This run uses the ASAP7 PDK with modified .lib files. The gates' delay, capacitance and power values were changed, so the results differ from those of the original ASAP7. The other PDK files (.lef, .gds, wire RC) are unchanged.

**config.mk**
```make
export PLATFORM = asap7
export DESIGN_NAME = calc_seq
export DESIGN_NICKNAME = d
export VERILOG_FILES = /design/src/rtl/calc_seq.sv
export SDC_FILE = /design/constraint.sdc
export NUM_CORES = 1
export LEC_CHECK = 0
export BUFFER_PORTS_ARGS = -buffer_cell BUFx2_ASAP7_75t_R
export CORE_ASPECT_RATIO = 0.5
export CORE_UTILIZATION = 60
export CORNER = WC
export DETAILED_ROUTE_END_ITERATION = 8
export PLACE_DENSITY = 0.77
export SYNTH_ARGS = -nofsm -noshare
export SYNTH_HDL_FRONTEND = slang
export SYNTH_SLANG_ARGS = --single-unit
export WC_NLDM_LIB_FILES = /design/modified/asap7sc7p5t_AO_RVT_SS_nldm_211120.lib /design/modified/asap7sc7p5t_INVBUF_RVT_SS_nldm_220122.lib /design/modified/asap7sc7p5t_OA_RVT_SS_nldm_211120.lib /design/modified/asap7sc7p5t_SIMPLE_RVT_SS_nldm_211120.lib /design/modified/asap7sc7p5t_SEQ_RVT_SS_nldm_220123.lib
```
**constraint.sdc**
```tcl
# times in ps, capacitances in fF
create_clock -name clk -period 880 [get_ports clk]
set_input_delay 88 -clock clk [delete_from_list [all_inputs] [get_ports clk]]
set_output_delay 88 -clock clk [all_outputs]
set_load 0.5 [all_outputs]
```
**src/rtl/calc_seq.sv**
```systemverilog
// Single-request arithmetic sequencer: one add/sub/mul/div in flight at a time.
// Mul and div iterate over four RUN cycles; add, sub and div-by-zero finish on the accept edge.
//
// state  | meaning
// S_IDLE | ready for a request, in_ready=1
// S_RUN  | iterating shift-add multiply or restoring divide, one bit per cycle
// S_DONE | result/err presented with out_valid=1 until out_ready
module calc_seq #(
  parameter logic [3:0] DIVZ_Q = 4'hF
) (
  input  logic       clk,
  input  logic       rst_n,
  input  logic       in_valid,
  output logic       in_ready,
  input  logic [1:0] op,
  input  logic [3:0] a,
  input  logic [3:0] b,
  output logic       out_valid,
  input  logic       out_ready,
  output logic [7:0] result,
  output logic       err
);

  typedef enum logic [1:0] {
    S_IDLE = 2'd0,
    S_RUN  = 2'd1,
    S_DONE = 2'd2
  } state_t;

  localparam logic [1:0] OP_ADD = 2'b00;
  localparam logic [1:0] OP_SUB = 2'b01;
  localparam logic [1:0] OP_MUL = 2'b10;
  localparam logic [1:0] OP_DIV = 2'b11;

  state_t     r_state;
  state_t     w_state_nxt;
  logic [1:0] r_op;
  logic [3:0] r_a;
  logic [3:0] r_b;
  logic [1:0] r_cnt;
  logic [7:0] r_acc;
  logic [4:0] r_rem;
  logic [3:0] r_quo;
  logic [7:0] r_result;
  logic       r_err;

  logic [4:0] w_add;
  logic [4:0] w_sub;
  logic [7:0] w_pp;
  logic [7:0] w_acc_nxt;
  logic [4:0] w_shift;
  logic       w_ge;
  logic [4:0] w_rem_nxt;
  logic [3:0] w_quo_nxt;
  logic       w_iterate;

  // Mul and nonzero-divisor div need the iterative RUN phase
  assign w_iterate = (op == OP_MUL) || ((op == OP_DIV) && (b != 4'd0));

  always_ff @(posedge clk) begin
    if (!rst_n) begin
      r_state <= S_IDLE;
    end else begin
      r_state <= w_state_nxt;
    end
  end

  always_comb begin
    w_state_nxt = r_state;
    unique case (r_state)
      S_IDLE: begin
        if (in_valid) begin
          w_state_nxt = w_iterate ? S_RUN : S_DONE;
        end
      end
      S_RUN: begin
        if (r_cnt == 2'd3) begin
          w_state_nxt = S_DONE;
        end
      end
      S_DONE: begin
        if (out_ready) begin
          w_state_nxt = S_IDLE;
        end
      end
      default: w_state_nxt = S_IDLE;
    endcase
  end

  always_comb begin
    w_add     = {1'b0, a} + {1'b0, b};
    w_sub     = {1'b0, a} - {1'b0, b};
    w_pp      = r_b[r_cnt] ? ({4'b0000, r_a} << r_cnt) : 8'h00;
    w_acc_nxt = r_acc + w_pp;
    // Dividend bits enter MSB first: cnt 0 takes a[3]
    w_shift   = {r_rem[3:0], r_a[2'd3 - r_cnt]};
    w_ge      = (w_shift >= {1'b0, r_b});
    w_rem_nxt = w_ge ? (w_shift - {1'b0, r_b}) : w_shift;
    w_quo_nxt = {r_quo[2:0], w_ge};
  end

  always_ff @(posedge clk) begin
    if (!rst_n) begin
      r_op     <= 2'b00;
      r_a      <= 4'h0;
      r_b      <= 4'h0;
      r_cnt    <= 2'd0;
      r_acc    <= 8'h00;
      r_rem    <= 5'h00;
      r_quo    <= 4'h0;
      r_result <= 8'h00;
      r_err    <= 1'b0;
    end else begin
      unique case (r_state)
        S_IDLE: begin
          if (in_valid) begin
            r_op  <= op;
            r_a   <= a;
            r_b   <= b;
            r_cnt <= 2'd0;
            r_acc <= 8'h00;
            r_rem <= 5'h00;
            r_quo <= 4'h0;
            unique case (op)
              OP_ADD: begin
                r_result <= {3'b000, w_add};
                r_err    <= 1'b0;
              end
              OP_SUB: begin
                r_result <= {3'b000, w_sub};
                r_err    <= 1'b0;
              end
              OP_DIV: begin
                if (b == 4'd0) begin
                  r_result <= {a, DIVZ_Q};
                  r_err    <= 1'b1;
                end
              end
              default: ;
            endcase
          end
        end
        S_RUN: begin
          r_cnt <= r_cnt + 2'd1;
          if (r_op == OP_MUL) begin
            r_acc <= w_acc_nxt;
          end else begin
            r_rem <= w_rem_nxt;
            r_quo <= w_quo_nxt;
          end
          if (r_cnt == 2'd3) begin
            r_result <= (r_op == OP_MUL) ? w_acc_nxt : {w_rem_nxt[3:0], w_quo_nxt};
            r_err    <= 1'b0;
          end
        end
        S_DONE: begin
          // Clearing on handshake keeps result/err zero outside DONE
          if (out_ready) begin
            r_result <= 8'h00;
            r_err    <= 1'b0;
          end
        end
        default: ;
      endcase
    end
  end

  assign in_ready  = (r_state == S_IDLE);
  assign out_valid = (r_state == S_DONE);
  assign result    = r_result;
  assign err       = r_err;

endmodule

```
**asap7_excerpts/config.mk**
```make
# Some lines of asap7/config.mk
# A value set with ?= is a default, which the design's own settings replace.
export DONT_USE_CELLS          = *x1p*_ASAP7* *xp*_ASAP7*
export DONT_USE_CELLS          += SDF* ICG*
export IO_PLACER_H             ?= M4
export IO_PLACER_V             ?= M5
export MIN_ROUTING_LAYER       ?= M2
export MIN_CLK_ROUTING_LAYER   ?= M4
export MAX_ROUTING_LAYER       ?= M7
```
**asap7_excerpts/tech.lef**
```lef
# Some lines of asap7/lef/asap7_tech_1x_201209.lef
LAYER M2
  TYPE ROUTING ;
  DIRECTION HORIZONTAL ;
  WIDTH 0.018 ;
  PITCH 0.045 0.036 ;
END M2
LAYER M3
  TYPE ROUTING ;
  DIRECTION VERTICAL ;
  PITCH 0.036 ;
  WIDTH 0.018 ;
END M3
LAYER M4
  TYPE ROUTING ;
  DIRECTION HORIZONTAL ;
  PITCH 0.048 ;
  WIDTH 0.024 ;
END M4
LAYER M5
  TYPE ROUTING ;
  DIRECTION VERTICAL ;
  PITCH 0.048 ;
  WIDTH 0.024 ;
END M5
LAYER M6
  TYPE ROUTING ;
  DIRECTION HORIZONTAL ;
  PITCH 0.064 ;
  WIDTH 0.032 ;
END M6
LAYER M7
  TYPE ROUTING ;
  DIRECTION VERTICAL ;
  PITCH 0.064 ;
  WIDTH 0.032 ;
  TYPE ROUTING ;
  DIRECTION VERTICAL ;
END M7
# Some lines of asap7/lef/asap7sc7p5t_28_R_1x_220121a.lef
SITE asap7sc7p5t
  CLASS CORE ;
  SIZE 0.054 BY 0.270 ;
END asap7sc7p5t
```
**asap7_excerpts/setRC.tcl**
```tcl
# Some lines of asap7/setRC.tcl
# kohm/um and fF/um, for estimates until the routed wires are extracted.
set_layer_rc -layer M2 -resistance 4.62311E-02 -capacitance 1.84542E-01
set_layer_rc -layer M3 -resistance 3.63251E-02 -capacitance 1.53955E-01
set_layer_rc -layer M4 -resistance 2.03083E-02 -capacitance 1.89434E-01
set_layer_rc -layer M5 -resistance 1.93005E-02 -capacitance 1.71593E-01
set_layer_rc -layer M6 -resistance 1.18619E-02 -capacitance 1.76146E-01
set_layer_rc -layer M7 -resistance 1.25311E-02 -capacitance 1.47030E-01
set_wire_rc -signal -resistance 3.23151E-02 -capacitance 1.73323E-01
set_wire_rc -clock -resistance 5.13971E-02 -capacitance 1.44549E-01
```
**asap7_excerpts/modified/cells.lib**
```liberty
/* modified .lib (not the original values) */
/* An excerpt, not the whole library; the values are the modified ones that the flow read. It holds,
   for a selection of cell families, the type with the most total area after synthesis of the first
   run. It also covers part of the worst setup path after synthesis of the first run. Delay tables
   are given for some arcs of that path, cut to the rows and columns near its slews and loads. Of an
   arc's conditions, only those that set its delay on the path are kept. Further tables are
   examples, with their first few index points only. All files have the units and conditions of the
   first. Everything else is left out. */
/* /design/modified/asap7sc7p5t_AO_RVT_SS_nldm_211120.lib (modified) */
library (asap7sc7p5t_AO_RVT_SS_nldm_211120) {
  delay_model : table_lookup;
  capacitive_load_unit (1,ff);
  leakage_power_unit : "1pW";
  time_unit : "1ps";
  voltage_unit : "1V";
  nom_voltage : 0.63;
  lu_table_template (delay_template_7x7_x1) {
    variable_1 : input_net_transition;
    variable_2 : total_output_net_capacitance;
  }
  cell (AO211x2_ASAP7_75t_R) {
    area : 0.23328;
    leakage_power () {
      value : 2840.58;
    }
    pin (Y) {
      direction : output;
      function : "(A1 * A2) + (B) + (C)";
    }
    pin (A1) {
      direction : input;
      capacitance : 1.13035;
    }
    pin (A2) {
      direction : input;
      capacitance : 1.06393;
    }
    pin (B) {
      direction : input;
      capacitance : 1.02912;
    }
    pin (C) {
      direction : input;
      capacitance : 1.08236;
    }
  }
  cell (AOI221x1_ASAP7_75t_R) {
    area : 0.20412;
    pin (Y) {
      direction : output;
      function : "(!A1 * !B1 * !C) + (!A1 * !B2 * !C) + (!A2 * !B1 * !C) + (!A2 * !B2 * !C)";
      timing () {
        related_pin : "C";
        timing_sense : negative_unate;
        timing_type : combinational;
        when : "(A1 * !A2 * B1 * !B2)";
        cell_fall (delay_template_7x7_x1) {
          index_1 ("5, 10, 20");
          index_2 ("2.88, 5.76");
          values ( \
            "18.9091, 32.0428", \
            "20.1233, 33.2221", \
            "22.3305, 35.4768" \
          );
        }
      }
    }
    pin (A1) {
      direction : input;
      capacitance : 1.09998;
    }
    pin (A2) {
      direction : input;
      capacitance : 1.03948;
    }
    pin (B1) {
      direction : input;
      capacitance : 1.10166;
    }
    pin (B2) {
      direction : input;
      capacitance : 1.04819;
    }
    pin (C) {
      direction : input;
      capacitance : 1.09427;
    }
  }
}
/* /design/modified/asap7sc7p5t_INVBUF_RVT_SS_nldm_220122.lib (modified) */
library (asap7sc7p5t_INVBUF_RVT_SS_nldm_211120) {
  lu_table_template (delay_template_7x7_x1) {
    variable_1 : input_net_transition;
    variable_2 : total_output_net_capacitance;
  }
  cell (BUFx12f_ASAP7_75t_R) {
    area : 0.26244;
    leakage_power () {
      value : 12560.1;
    }
    pin (Y) {
      direction : output;
      function : "A";
      timing () {
        related_pin : "A";
        timing_sense : positive_unate;
        timing_type : combinational;
        cell_fall (delay_template_7x7_x1) {
          index_1 ("10, 20, 40, 80");
          index_2 ("5.76, 11.52, 23.04");
          values ( \
            "23.2037, 26.3618, 31.701", \
            "26.444, 29.6115, 34.8928", \
            "32.6737, 35.914, 41.2288", \
            "41.7393, 45.1535, 50.7263" \
          );
        }
      }
    }
    pin (A) {
      direction : input;
      capacitance : 2.41513;
    }
  }
  cell (INVx1_ASAP7_75t_R) {
    area : 0.04374;
    leakage_power () {
      value : 1138.52;
    }
    pin (Y) {
      direction : output;
      function : "!A";
      timing () {
        related_pin : "A";
        timing_sense : negative_unate;
        timing_type : combinational;
        cell_rise (delay_template_7x7_x1) {
          index_1 ("5, 10");
          index_2 ("0.72, 1.44");
          values ( \
            "11.3271, 16.6706", \
            "13.3443, 18.7246" \
          );
        }
      }
    }
    pin (A) {
      direction : input;
      capacitance : 0.735033;
    }
  }
}
/* /design/modified/asap7sc7p5t_OA_RVT_SS_nldm_211120.lib (modified) */
library (asap7sc7p5t_OA_RVT_SS_nldm_211120) {
  lu_table_template (delay_template_7x7_x1) {
    variable_1 : input_net_transition;
    variable_2 : total_output_net_capacitance;
  }
  power_lut_template (power_template_7x7_x1) {
    variable_1 : input_transition_time;
    variable_2 : total_output_net_capacitance;
  }
  cell (OA211x2_ASAP7_75t_R) {
    area : 0.11664;
    leakage_power () {
      value : 4332.31;
    }
    pin (Y) {
      direction : output;
      function : "(A1 * B * C) + (A2 * B * C)";
      internal_power () {
        related_pin : "C";
        when : "(!A1 * A2 * B)";
        rise_power (power_template_7x7_x1) {
          index_1 ("5, 10, 20");
          index_2 ("1.44, 2.88");
          values ( \
            "0.124015, 0.127265", \
            "0.123432, 0.126692", \
            "0.122406, 0.125924" \
          );
        }
      }
    }
    pin (A1) {
      direction : input;
      capacitance : 0.660676;
    }
    pin (A2) {
      direction : input;
      capacitance : 0.702848;
    }
    pin (B) {
      direction : input;
      capacitance : 0.532815;
    }
    pin (C) {
      direction : input;
      capacitance : 0.547728;
    }
  }
  cell (OA21x2_ASAP7_75t_R) {
    area : 0.10206;
    pin (Y) {
      direction : output;
      function : "(A1 * B) + (A2 * B)";
      timing () {
        related_pin : "B";
        timing_sense : positive_unate;
        timing_type : combinational;
        when : "(A1 * !A2)";
        cell_fall (delay_template_7x7_x1) {
          index_1 ("10, 20, 40");
          index_2 ("1.44, 2.88");
          values ( \
            "20.7815, 24.281", \
            "23.6967, 27.1997", \
            "29.1083, 32.6445" \
          );
        }
      }
    }
    pin (A1) {
      direction : input;
      capacitance : 0.748987;
    }
    pin (A2) {
      direction : input;
      capacitance : 0.792669;
    }
    pin (B) {
      direction : input;
      capacitance : 0.776148;
    }
  }
}
/* /design/modified/asap7sc7p5t_SIMPLE_RVT_SS_nldm_211120.lib (modified) */
library (asap7sc7p5t_SIMPLE_RVT_SS_nldm_211120) {
  lu_table_template (delay_template_7x7_x1) {
    variable_1 : input_net_transition;
    variable_2 : total_output_net_capacitance;
  }
  power_lut_template (power_template_7x7_x1) {
    variable_1 : input_transition_time;
    variable_2 : total_output_net_capacitance;
  }
  cell (AND3x1_ASAP7_75t_R) {
    area : 0.08748;
    leakage_power () {
      value : 1749.05;
    }
    pin (Y) {
      direction : output;
      function : "(A * B * C)";
    }
    pin (A) {
      direction : input;
      capacitance : 0.812029;
    }
    pin (B) {
      direction : input;
      capacitance : 0.756477;
    }
    pin (C) {
      direction : input;
      capacitance : 0.755308;
    }
  }
  cell (AND5x1_ASAP7_75t_R) {
    area : 0.11664;
    pin (Y) {
      direction : output;
      function : "(A * B * C * D * E)";
      timing () {
        related_pin : "E";
        timing_sense : positive_unate;
        timing_type : combinational;
        cell_rise (delay_template_7x7_x1) {
          index_1 ("80, 160");
          index_2 ("5.76, 11.52");
          values ( \
            "72.5025, 98.9667", \
            "78.2698, 105.003" \
          );
        }
      }
    }
    pin (A) {
      direction : input;
      capacitance : 0.711916;
    }
    pin (B) {
      direction : input;
      capacitance : 0.640967;
    }
    pin (C) {
      direction : input;
      capacitance : 0.639008;
    }
    pin (D) {
      direction : input;
      capacitance : 0.638582;
    }
    pin (E) {
      direction : input;
      capacitance : 0.694851;
    }
  }
  cell (FAx1_ASAP7_75t_R) {
    area : 0.20412;
    leakage_power () {
      value : 3391.4;
    }
    pin (CON) {
      direction : output;
      function : "(!A * !B) + (!A * !CI) + (!B * !CI)";
      timing () {
        related_pin : "B";
        timing_sense : negative_unate;
        timing_type : combinational;
        when : "(!A * CI)";
        cell_rise (delay_template_7x7_x1) {
          index_1 ("20, 40");
          index_2 ("2.88, 5.76, 11.52");
          values ( \
            "53.5773, 84.3394, 145.79", \
            "58.3881, 89.3323, 150.837" \
          );
        }
      }
    }
    pin (SN) {
      direction : output;
      function : "(A * B * !CI) + (A * !B * CI) + (!A * B * CI) + (!A * !B * !CI)";
    }
    pin (A) {
      direction : input;
      capacitance : 2.06815;
    }
    pin (B) {
      direction : input;
      capacitance : 2.26292;
    }
    pin (CI) {
      direction : input;
      capacitance : 1.7172;
    }
  }
  cell (NAND2x1_ASAP7_75t_R) {
    area : 0.08748;
    leakage_power () {
      value : 1682.83;
    }
    pin (Y) {
      direction : output;
      function : "(!A) + (!B)";
      timing () {
        related_pin : "A";
        timing_sense : negative_unate;
        timing_type : combinational;
        cell_rise (delay_template_7x7_x1) {
          index_1 ("5, 10, 20");
          index_2 ("0.72, 1.44, 2.88");
          values ( \
            "14.3414, 18.8888, 27.7922", \
            "15.9167, 20.5032, 29.4434", \
            "19.3061, 23.8648, 32.8053" \
          );
        }
      }
      internal_power () {
        related_pin : "B";
        rise_power (power_template_7x7_x1) {
          index_1 ("5, 10");
          index_2 ("0.72, 1.44, 2.88");
          values ( \
            "0.122319, 0.126145, 0.128928", \
            "0.117295, 0.122086, 0.125404" \
          );
        }
      }
    }
    pin (A) {
      direction : input;
      capacitance : 1.3781;
    }
    pin (B) {
      direction : input;
      capacitance : 1.37742;
    }
  }
  cell (NOR2x1_ASAP7_75t_R) {
    area : 0.08748;
    leakage_power () {
      value : 2718.59;
    }
    pin (Y) {
      direction : output;
      function : "(!A * !B)";
      timing () {
        related_pin : "A";
        timing_sense : negative_unate;
        timing_type : combinational;
        cell_rise (delay_template_7x7_x1) {
          index_1 ("5, 10");
          index_2 ("0.72, 1.44, 2.88");
          values ( \
            "8.64571, 11.5288, 17.232", \
            "9.65762, 12.5621, 18.2887" \
          );
        }
      }
    }
    pin (A) {
      direction : input;
      capacitance : 0.940205;
    }
    pin (B) {
      direction : input;
      capacitance : 0.955654;
    }
  }
  cell (OR3x1_ASAP7_75t_R) {
    area : 0.08748;
    leakage_power () {
      value : 2319.36;
    }
    pin (Y) {
      direction : output;
      function : "(A) + (B) + (C)";
    }
    pin (A) {
      direction : input;
      capacitance : 0.757867;
    }
    pin (B) {
      direction : input;
      capacitance : 0.705046;
    }
    pin (C) {
      direction : input;
      capacitance : 0.705765;
    }
  }
  cell (OR5x1_ASAP7_75t_R) {
    area : 0.11664;
    pin (Y) {
      direction : output;
      function : "(A) + (B) + (C) + (D) + (E)";
      timing () {
        related_pin : "A";
        timing_sense : positive_unate;
        timing_type : combinational;
        cell_fall (delay_template_7x7_x1) {
          index_1 ("5, 10, 20, 40");
          index_2 ("0.72, 1.44");
          values ( \
            "59.308, 66.469", \
            "59.8411, 66.9884", \
            "61.418, 68.5712", \
            "65.6515, 72.7872" \
          );
        }
      }
    }
    pin (A) {
      direction : input;
      capacitance : 0.66662;
    }
    pin (B) {
      direction : input;
      capacitance : 0.59994;
    }
    pin (C) {
      direction : input;
      capacitance : 0.597808;
    }
    pin (D) {
      direction : input;
      capacitance : 0.599574;
    }
    pin (E) {
      direction : input;
      capacitance : 0.650905;
    }
  }
  cell (XNOR2x2_ASAP7_75t_R) {
    area : 0.16038;
    leakage_power () {
      value : 4887.14;
    }
    pin (Y) {
      direction : output;
      function : "(A * B) + (!A * !B)";
      timing () {
        related_pin : "A";
        timing_sense : positive_unate;
        timing_type : combinational;
        when : "B";
        cell_rise (delay_template_7x7_x1) {
          index_1 ("5, 10, 20");
          index_2 ("1.44, 2.88, 5.76");
          values ( \
            "19.9801, 23.6674, 30.0384", \
            "20.8092, 24.4979, 30.8696", \
            "22.4435, 26.1254, 32.499" \
          );
        }
      }
    }
    pin (A) {
      direction : input;
      capacitance : 1.32622;
    }
    pin (B) {
      direction : input;
      capacitance : 1.26242;
    }
  }
}
/* /design/modified/asap7sc7p5t_SEQ_RVT_SS_nldm_220123.lib (modified) */
library (asap7sc7p5t_SEQ_RVT_SS_nldm_220123) {
  lu_table_template (delay_template_7x7) {
    variable_1 : input_net_transition;
    variable_2 : total_output_net_capacitance;
  }
  power_lut_template (passive_power_template_7x1) {
    variable_1 : input_transition_time;
  }
  cell (DFFHQNx1_ASAP7_75t_R) {
    area : 0.2916;
    leakage_power () {
      value : 2959.35;
    }
    pin (QN) {
      direction : output;
      function : "IQN";
      timing () {
        related_pin : "CLK";
        timing_sense : non_unate;
        timing_type : rising_edge;
        cell_fall (delay_template_7x7) {
          index_1 ("5, 10");
          index_2 ("0.72, 1.44, 2.88");
          values ( \
            "48.2603, 54.076, 63.2306", \
            "49.5293, 55.3421, 64.5058" \
          );
        }
      }
    }
    pin (CLK) {
      direction : input;
      capacitance : 0.62976;
      internal_power () {
        when : "(!D * !QN)";
        fall_power (passive_power_template_7x1) {
          index_1 ("5, 10, 20");
          values ( \
            "0.631823, 0.628879, 0.623143" \
          );
        }
      }
    }
    pin (D) {
      direction : input;
      capacitance : 0.739864;
    }
    ff (IQN,IQNN) {
      clocked_on : "CLK";
      next_state : "!D";
    }
  }
}
```
Results with the modified .lib:
; ---- Cells and area after synthesis of the first run, for the excerpt's cell types
[synth_cells_by_type]
columns = cell_type, n, area_um2
row1 = DFFHQNx1, 38, 11.081
row2 = NAND2x1, 31, 2.712
row3 = OA211x2, 20, 2.333
row4 = AND3x1, 24, 2.100
row5 = AO211x2, 9, 2.100
row6 = OR3x1, 22, 1.925
row7 = OA21x2, 18, 1.837
row8 = XNOR2x2, 11, 1.764
row9 = INVx1, 33, 1.443
row10 = NOR2x1, 14, 1.225
row11 = FAx1, 4, 0.816
row12 = BUFx12f, 3, 0.787
row13 = AND5x1, 2, 0.233
row14 = OR5x1, 2, 0.233
row15 = AOI221x1, 1, 0.204
row16 = types not in the excerpt (33), 137, 15.484
row17 = all cells, 369, 46.277

; ---- Cell delays on the worst setup path before layout of the first run
; Ideal clock, no wire load.
[synth_launch]
path_kind = register to register
launch_clk_at_ps = 0.0
[synth_arcs]
columns = cell_type, pins, edge_in_out, in_slew_ps, fanout, load_fF, arc_delay_ps
row1 = DFFHQNx1, CLK->QN, rise->fall, 0.0, 1, 2.41, 59.0
row2 = BUFx12f, A->Y, fall->fall, 35.1, 8, 13.45, 35.3
row3 = BUFx12f, A->Y, fall->fall, 18.2, 10, 8.62, 27.4
row4 = OR3x1, C->Y, fall->fall, 14.0, 1, 0.77, 45.9
row5 = OA21x2, B->Y, fall->fall, 20.2, 2, 1.94, 25.0
row6 = OR2x2, B->Y, fall->fall, 15.9, 1, 2.26, 41.0
row7 = FAx1, B->CON, fall->rise, 22.0, 4, 4.46, 71.0
row8 = AND5x1, E->Y, rise->rise, 131.5, 1, 1.15, 54.9
row9 = AO31x2, B->Y, rise->rise, 23.0, 1, 1.09, 23.1
row10 = AOI221x1, C->Y, rise->fall, 11.9, 3, 3.27, 22.3
row11 = OR3x1, A->Y, fall->fall, 52.8, 1, 0.74, 52.5
row12 = AND3x1, C->Y, fall->fall, 20.0, 2, 1.37, 21.9
row13 = OR5x1, A->Y, fall->fall, 13.1, 1, 0.70, 60.2
row14 = OA211x2, A2->Y, fall->fall, 26.2, 1, 0.73, 40.0
[synth_path_end]
arrival_ps = 579.4
required_time_ps = 873.1
slack_ps = 293.7

Results with the modified .lib:
==> results of run 1 <==
-- layout make-up --
type | instances | area [sq um]
Sequential cell | 38 | 11.08
Fill cell | 387 | 26.32
Timing Repair Buffer | 25 | 1.823
Multi-Input combinational cell | 269 | 30.43
Tap cell | 44 | 1.283
Clock buffer | 5 | 0.5103
Inverter | 37 | 1.866
Clock inverter | 2 | 0.1458
-- cells in the final DEF, fill, tap and decap left out, types with 4 or more instances in the layout --
cell type   n
AND2x2     15
AND2x4      5
AND3x1     24
AND4x1      7
AO211x2     9
AO21x1     17
AO221x1     6
AOI211x1    4
AOI21x1     8
BUFx2      25
BUFx4       5
DFFHQNx1   38
FAx1        4
INVx1      33
NAND2x1    31
NOR2x1     14
OA211x2    20
OA21x2     18
OAI21x1     5
OR2x2      10
OR3x1      22
OR4x1       7
XNOR2x2    11
-- power by group through the flow --
stage,Combinational (mW),Sequential [mW],Clock (mW)
after floorplan,0.0399,0.0665,0
after global placement,0.0407,0.0691,0
after detailed placement,0.0412,0.0692,0
after CTS,0.0413,0.0668,0.0252
after global routing,0.0430,0.0671,0.0266
final,0.0415,0.0669,0.0250
-- flip-flops by register name (all words and copies together), names as in the netlist, 3 cells and up --
register  cells
r_a           4
r_acc         8
r_b           4
r_quo         3
r_rem         4
result        8
-- logic make-up after synthesis --
logic type	Yosys count	share of synthesized area [%]
and+or+nand+nor	145	29.30
buffers and inverters	62	10.30
DFF	38	23.94
AOI/OAI and AO/OA	104	29.33
adders and majority gates	7	2.615
xor gates and xnor gates	13	4.505
-- metrics by stage --
stage / area, sq um / cells / worst slack, ps / util (%)
finish: 47.14 / 420 / 210.7 / 64.17
global route: 47.14 / 420 / 200.3 / 64.17
global placement: 46.48 / 413 / 229.8 / 63.28
CTS: 47.14 / 420 / 215.0 / 64.17
floorplan: 46.28 / 369 / 293.7 / -
detailed placement: 46.48 / 413 / 215.1 / 63.28
-- critical path, stage by stage (launching register included) --
cell and delay, ps:
DFFHQNx1 156, INVx8 63, OA21x2 43, OR2x2 42
FAx1 77, AND5x1 57, AO31x2 24, AOI221x1 24
OR3x1 54, AND3x1 23, OR5x1 62, OA211x2 41
-- worst max-delay path by stage --
stage / startpoint / end
after global routing: r_cnt[0] / result[4]
after floorplan: r_cnt[0] / result[4]
after detailed placement: r_cnt[0] / result[4]
after global placement: r_cnt[0] / result[4]
after CTS: r_cnt[0] / result[4]
final: r_cnt[0] / result[4]
-- routing by layer --
| layer | GRT usage (%) | vias up | wire length (um) |
|---|---|---|---|
| M5 | 2.177 | 0 | 22 |
| M3 | 18.13 | 252 | 413 |
| M4 | 3.971 | 33 | 150 |
| M2 | 25.25 | 1880 | 377 |
| M6 | 0 | 0 | 0 |
| M1 | - | 1318 | - |
| M7 | 0 | - | 0 |
==> impl_metrics.toml, run 1 <==
[final_layout]
syn_to_final_growth_pct = 1.859
drive_gt1_share_pct = 36.97
antenna_cells = 0
nNetsFinal = 394

[setup_path]
r2r_cells = 11
reg2reg_to = "result[4]"
cp.arrival_ps = 748
cp-end-kind = "register"
critPathLaunchType = "register"
required_ps = 958
worst-setup-path-type = "register to register"
r2r_slack_ps = 211
crit_fanout = 17
r2r_start = "r_cnt[0]"

[detailed_routing]
antenna_left = 0
viasPerCell = 8.293
num_vias = 3483
routedWlPerCell_um = 2.298
drt-total-wl_um = 965
dr.pass1.iters = 4
drt_iter0_markers = 111
post-route-drc-count = 0

[power_and_ir_drop]
pwr-share-clk_pct = 18.7
switching_share_pct = 34.97
p_seq_share_pct = 50.2
p_comb_share_pct = 31.1
p_switching_uw = 46.63
internal_power_uw = 85.92
leakage_nw = 811.1
power_per_cell_area_nw_per_um2 = 2829
vdd_drop_max_mv = 1.411
total_power_uw = 133.4

[sta]
setup_tns_ps = 0
finalSetupViolCount = 0
fmax_ghz = 1.494
fin_hold_ws_ps = 55.89
drv_slew = 0
worst_pin_slew_ps = 258.3
hold_violations = 0
period_share_pct = 76.06
maxSlewHeadroom_pct = 19.29
finClkSkew_ps = 6.042
rsz0062_at_grt = "no"
fin_crit_ps = 669.3

[grt]
grt_pass1_wl_um = 1519
grt_pass1_vias = 3088
grt_max_degree = 43
track_usage_pct = 10.15
grt-ovfl-total = 0

[clock_tree]
htree_levels = 2
cts_sinks = 38
cts_setup_buffers = 0
cts_root_buf = "BUFx4"
postCtsResizedCells = 0
clkTransAtPathRegs_ps = 41
ctsHoldBuffers = 0
clk_latency_ps = 78
tritoncts = "built"
cts_made_buffers = 5
clockBufferDepth = 2

[min_path]
min_from = "rst_n"
min_to = "r_rem[2]"
whs_path_depth = 3
hold_class = "input port to register"

[floorplanning]
fp.dieW_um = 14.42
fp-row-count = 22
die-area_sq_um = 118.4
io_pins = 25
core_sq_um = 73.45
initial_core_util_pct = 63.00
fp.dieH_um = 8.210

[synthesis]
netlist-cell-type-count = 48
ys_seq_area_share_pct = 23.94
syn_inst = 369
synth_nets = 387
ys_top_cells_by_area = "DFFHQNx1 24%, NAND2x1 5.9%, OA211x2 5.0%"
yosys.area.top_type = "DFFHQNx1"
yosysMostFrequentCell = "DFFHQNx1"
synth_common_cells = "38 x DFFHQNx1, 33 x INVx1, 31 x NAND2x1"
synth_top_cell_area_share_pct = 23.94
ys_warn_count = 1
syn_avg_cell_area_sq_um = 0.1254
syn_area_sq_um = 46.28
async_flop_share_pct = 0
synth_top_flop_cell = "DFFHQNx1"
ys_ff_latch = 38

[run]
cap_violations = 0

[placement]
hpwl_um = 749.4
port_buffers = 24
place_congestion = 0.5836

[run_status]
status = "completed"
Note: power is estimated with default switching activity, not from simulation.
==> run 2: changes to the inputs <==
- clock period: 880 -> 670 ps (I/O delays scaled with it)
Results with the modified .lib:
==> impl_metrics.toml, run 2 (synthesized netlist as in run 1, its figures left out) <==
[run_status]
status = "completed"

[detailed_routing]
wl_m3_um = 426
drt-total-wl_um = 967
num_vias = 3591
routedWlPerCell_um = 2.281
wl_m4_um = 136
dr.pass1.iters = 3
post-route-drc-count = 0
viasPerCell = 8.469
drt_iter0_markers = 112
wl_m2_um = 382
antenna_left = 0

[final_layout]
antenna_cells = 0
final_cell_mix = "38 x DFFHQNx1, 33 x INVx1, 31 x NAND2x1"
drive_gt1_share_pct = 37.63
final.fill_count = 390
nNetsFinal = 397
syn_to_final_growth_pct = 2.835
final_common_cell = "DFFHQNx1"

[setup_path]
r2r_start = "r_cnt[0]"
cp-end-kind = "register"
reg2reg_to = "result[6]"
worst-setup-path-type = "register to register"
critPathLaunchType = "register"
crit_fanout = 10
required_ps = 736
r2r_slack_ps = 89
r2r_cells = 12
cp.arrival_ps = 647

[clock_tree]
cts_sinks = 38
cts_setup_buffers = 0
ctsHoldBuffers = 0
tritoncts = "built"
cts_root_buf = "BUFx4"
clk_latency_ps = 80
clkTransAtPathRegs_ps = 41
postCtsResizedCells = 0
htree_levels = 2
clockBufferDepth = 2
cts_made_buffers = 5

[sta]
hold_violations = 0
finalSetupViolCount = 0
finClkSkew_ps = 5.527
rsz0062_at_grt = "no"
fin_crit_ps = 580.6
setup_tns_ps = 0
period_share_pct = 86.66
drv_slew = 0
fmax_ghz = 1.722
worst_pin_slew_ps = 198.9
fin_ws_ps = 89.40
maxSlewHeadroom_pct = 37.84

[placement]
place_congestion = 0.5892
port_buffers = 24
hpwl_um = 740.1
place_ws_ps = 95.47

[floorplanning]
die-area_sq_um = 118.4
core_sq_um = 73.45
fp.dieH_um = 8.210
io_pins = 25
fp-row-count = 22
initial_core_util_pct = 63.00
fp.dieW_um = 14.42

[grt]
grt_max_degree = 32
grt_pass1_wl_um = 1522
grt-ovfl-total = 0
track_usage_pct = 10.13
grt_pass1_vias = 3061

[power_and_ir_drop]
power_per_cell_area_nw_per_um2 = 3804
vdd_drop_max_mv = 1.479
leakage_nw = 822.5
total_power_uw = 181.1

[min_path]
min_from = "a[3]"
whs_path_depth = 2
min_to = "r_a[3]"
hold_class = "input port to register"

[run]
cap_violations = 0
## run 2: changes by cell type in the layout (fill, tap and decap cells not counted), sizes merged
cell / before / now
BUF: 30 / 34
## run 2: where the power goes
group | internal (mW) | total (mW) | switching, mW
combinational | 0.0221 | 0.0548 | 0.0320
sequential | 0.0808 | 0.0872 | 0.00629
clock | 0.0142 | 0.0391 | 0.0248
## run 2: how the worst max path moves through the flow
stage | end | from | slack (ps) | depth (start not counted)
after detailed placement | result[6] | r_cnt[0] | 95 | 12
after global placement | result[6] | r_cnt[0] | 100 | 12
after CTS | result[6] | r_cnt[0] | 92 | 12
final | result[6] | r_cnt[0] | 89 | 12
after global routing | result[6] | r_cnt[0] | 75 | 12
after floorplan | result[4] | r_cnt[0] | 84 | 13
## run 2: through the flow
step / hold WS (ps) / cell area, sq um / std cells / util, %
2_1_floorplan: 74.17 / 46.28 / 369 / -
3_3_place_gp: 75.65 / 46.70 / 416 / 63.58
3_5_place_dp: 76.00 / 46.70 / 416 / 63.58
4_1_cts: 37.47 / 47.59 / 424 / 64.79
5_1_grt: 35.83 / 47.59 / 424 / 64.79
6_report: 38.42 / 47.59 / 424 / 64.79
## run 2: layout make-up
class	count	area, sq um	area share, %
Clock inverter	2	0.1750	0.3676
Clock buffer	6	0.7144	1.501
Sequential cell	38	11.08	23.28
Tap cell	44	1.283	2.696
Timing Repair Buffer	28	2.041	4.289
Multi-Input combinational cell	269	30.43	63.94
Inverter	37	1.866	3.922
## run 2: per-layer routing
metal  up-vias  track usage [%]  part of all wire (%)
M1        1325                -                     -
M2        1944            25.17                    40
M3         293            18.10                    44
M4          29            3.706                    14
M5           0            2.467                   2.2
M6           0                0                     0
M7           -                0                     0
## run 2: worst max-delay path: stages (launching register included)
cell and delay [ps]:
DFFHQNx1 111, BUFx2 77, AND2x2 36, AO211x2 32
AND3x1 34, FAx1 27, XNOR2x2 34, OR4x1 60
OA211x2 45, OA211x2 46, NAND2x1 21, AND3x1 27
AO21x1 15
==> run 3: changes to the inputs <==
- clock period: 670 -> 600 ps (I/O delays scaled with it)
Results with the modified .lib:
==> impl_metrics.toml, run 3 (synthesized netlist as in run 1, its figures left out) <==
[sta]
drv_slew = 0
finalSetupViolCount = 0
setup_tns_ps = 0
fmax_ghz = 1.743
period_share_pct = 95.62
maxSlewHeadroom_pct = 34.40
rsz0062_at_grt = "no"
hold_violations = 0
finClkSkew_ps = 5.528
fin_crit_ps = 573.7
fin_ws_ps = 26.26
worst_pin_slew_ps = 209.9

[setup_path]
r2r_start = "r_cnt[0]"
reg2reg_to = "result[6]"
critPathLaunchType = "register"
crit_fanout = 9
cp-end-kind = "register"
r2r_slack_ps = 26
cp.arrival_ps = 638
r2r_cells = 12
required_ps = 665
worst-setup-path-type = "register to register"

[min_path]
min_to = "r_acc[5]"
whs_path_depth = 2
hold_class = "input port to register"
min_from = "rst_n"

[detailed_routing]
routedWlPerCell_um = 2.227
dr.pass1.iters = 4
antenna_left = 0
num_vias = 3499
post-route-drc-count = 0
wl_m2_um = 376
drt-total-wl_um = 953
drt_iter0_markers = 91
viasPerCell = 8.175
wl_m4_um = 134
wl_m3_um = 416

[floorplanning]
core_sq_um = 73.45
fp.dieH_um = 8.210
fp-row-count = 22
fp.dieW_um = 14.42
initial_core_util_pct = 63.00
io_pins = 25
die-area_sq_um = 118.4

[final_layout]
layout.cells.non_filler = 428
antenna_cells = 0
multiInputGateArea_sq_um = 30.43
syn_to_final_growth_pct = 3.497
nNetsFinal = 401
fin_util_pct = 65.20
final_common_cell = "DFFHQNx1"
fin_area_sq_um = 47.90
final_cell_mix = "38 x DFFHQNx1, 33 x INVx1, 32 x BUFx2"
drive_gt1_share_pct = 38.28
ff_latch_area_sq_um = 11.08
final.fill_count = 414

[clock_tree]
postCtsResizedCells = 0
cts_sinks = 38
htree_levels = 2
ctsHoldBuffers = 0
clockBufferDepth = 2
cts_setup_buffers = 0
clkTransAtPathRegs_ps = 41
clk_latency_ps = 79
cts_made_buffers = 5
cts_root_buf = "BUFx4"
tritoncts = "built"

[run]
cap_violations = 0

[grt]
grt_pass1_wl_um = 1538
grt-ovfl-total = 0
grt_pass1_vias = 3124
track_usage_pct = 10.14
grt_max_degree = 35

[placement]
dp.cells = 420
place_ws_ps = 31.56
port_buffers = 24
placed_area_sq_um = 46.99
hpwl_um = 752.2
place_congestion = 0.5654

[run_status]
status = "completed"

[power_and_ir_drop]
vdd_drop_max_mv = 1.740
power_per_cell_area_nw_per_um2 = 4227
leakage_nw = 828.4
[run 3: area by class of cell]
type,count,share of cell area (%)
multi-input combinational,269,63.53
sequential,38,23.14
clock buffer,7,1.735
tap,44,2.679
timing repair buffer,32,4.871
inverter,37,3.896
clock inverter,1,0.1522
[run 3: layer usage]
metal  GRT usage [%]  share of wire, %
M7                 0                 0
M6                 0              0.52
M5             1.778               2.0
M4             4.004                14
M3             18.29                44
M2             25.35                39
[run 3: report_power, final]
| group | switching (mW) | internal, mW |
|---|---|---|
| registers | 0.00648 | 0.0903 |
| clock network | 0.0261 | 0.0176 |
| logic | 0.0362 | 0.0250 |
[run 3: how the worst max path moves through the flow]
| stage | cells after the start | start | slack, ps | to |
|---|---|---|---|---|
| 5_1_grt | 12 | r_cnt[0] | 16 | result[6] |
| 2_1_floorplan | 13 | r_cnt[0] | 14 | result[4] |
| 6_report | 12 | r_cnt[0] | 26 | result[6] |
| 3_5_place_dp | 12 | r_cnt[0] | 32 | result[6] |
| 4_1_cts | 12 | r_cnt[0] | 29 | result[6] |
| 3_3_place_gp | 12 | r_cnt[0] | 42 | result[6] |
[run 3: metrics by stage]
| stage | total power, mW | hold slack (ps) |
|---|---|---|
| detailed placement | 0.1619 | 75.93 |
| finish | 0.2025 | 26.47 |
| global placement | 0.1610 | 75.55 |
| global route | 0.2075 | 25.58 |
| CTS | 0.2025 | 26.00 |
| floorplan | 0.1556 | 74.17 |
[run 3: critical path, cell delays in order (launching register included)]
cell	delay, ps
DFFHQNx1	107
BUFx2	72
AND2x2	35
AO211x2	33
AND3x1	34
FAx1	26
XNOR2x2	34
OR4x1	59
OA211x2	45
OA211x2	47
NAND2x1	23
AND3x1	28
AO21x1	16
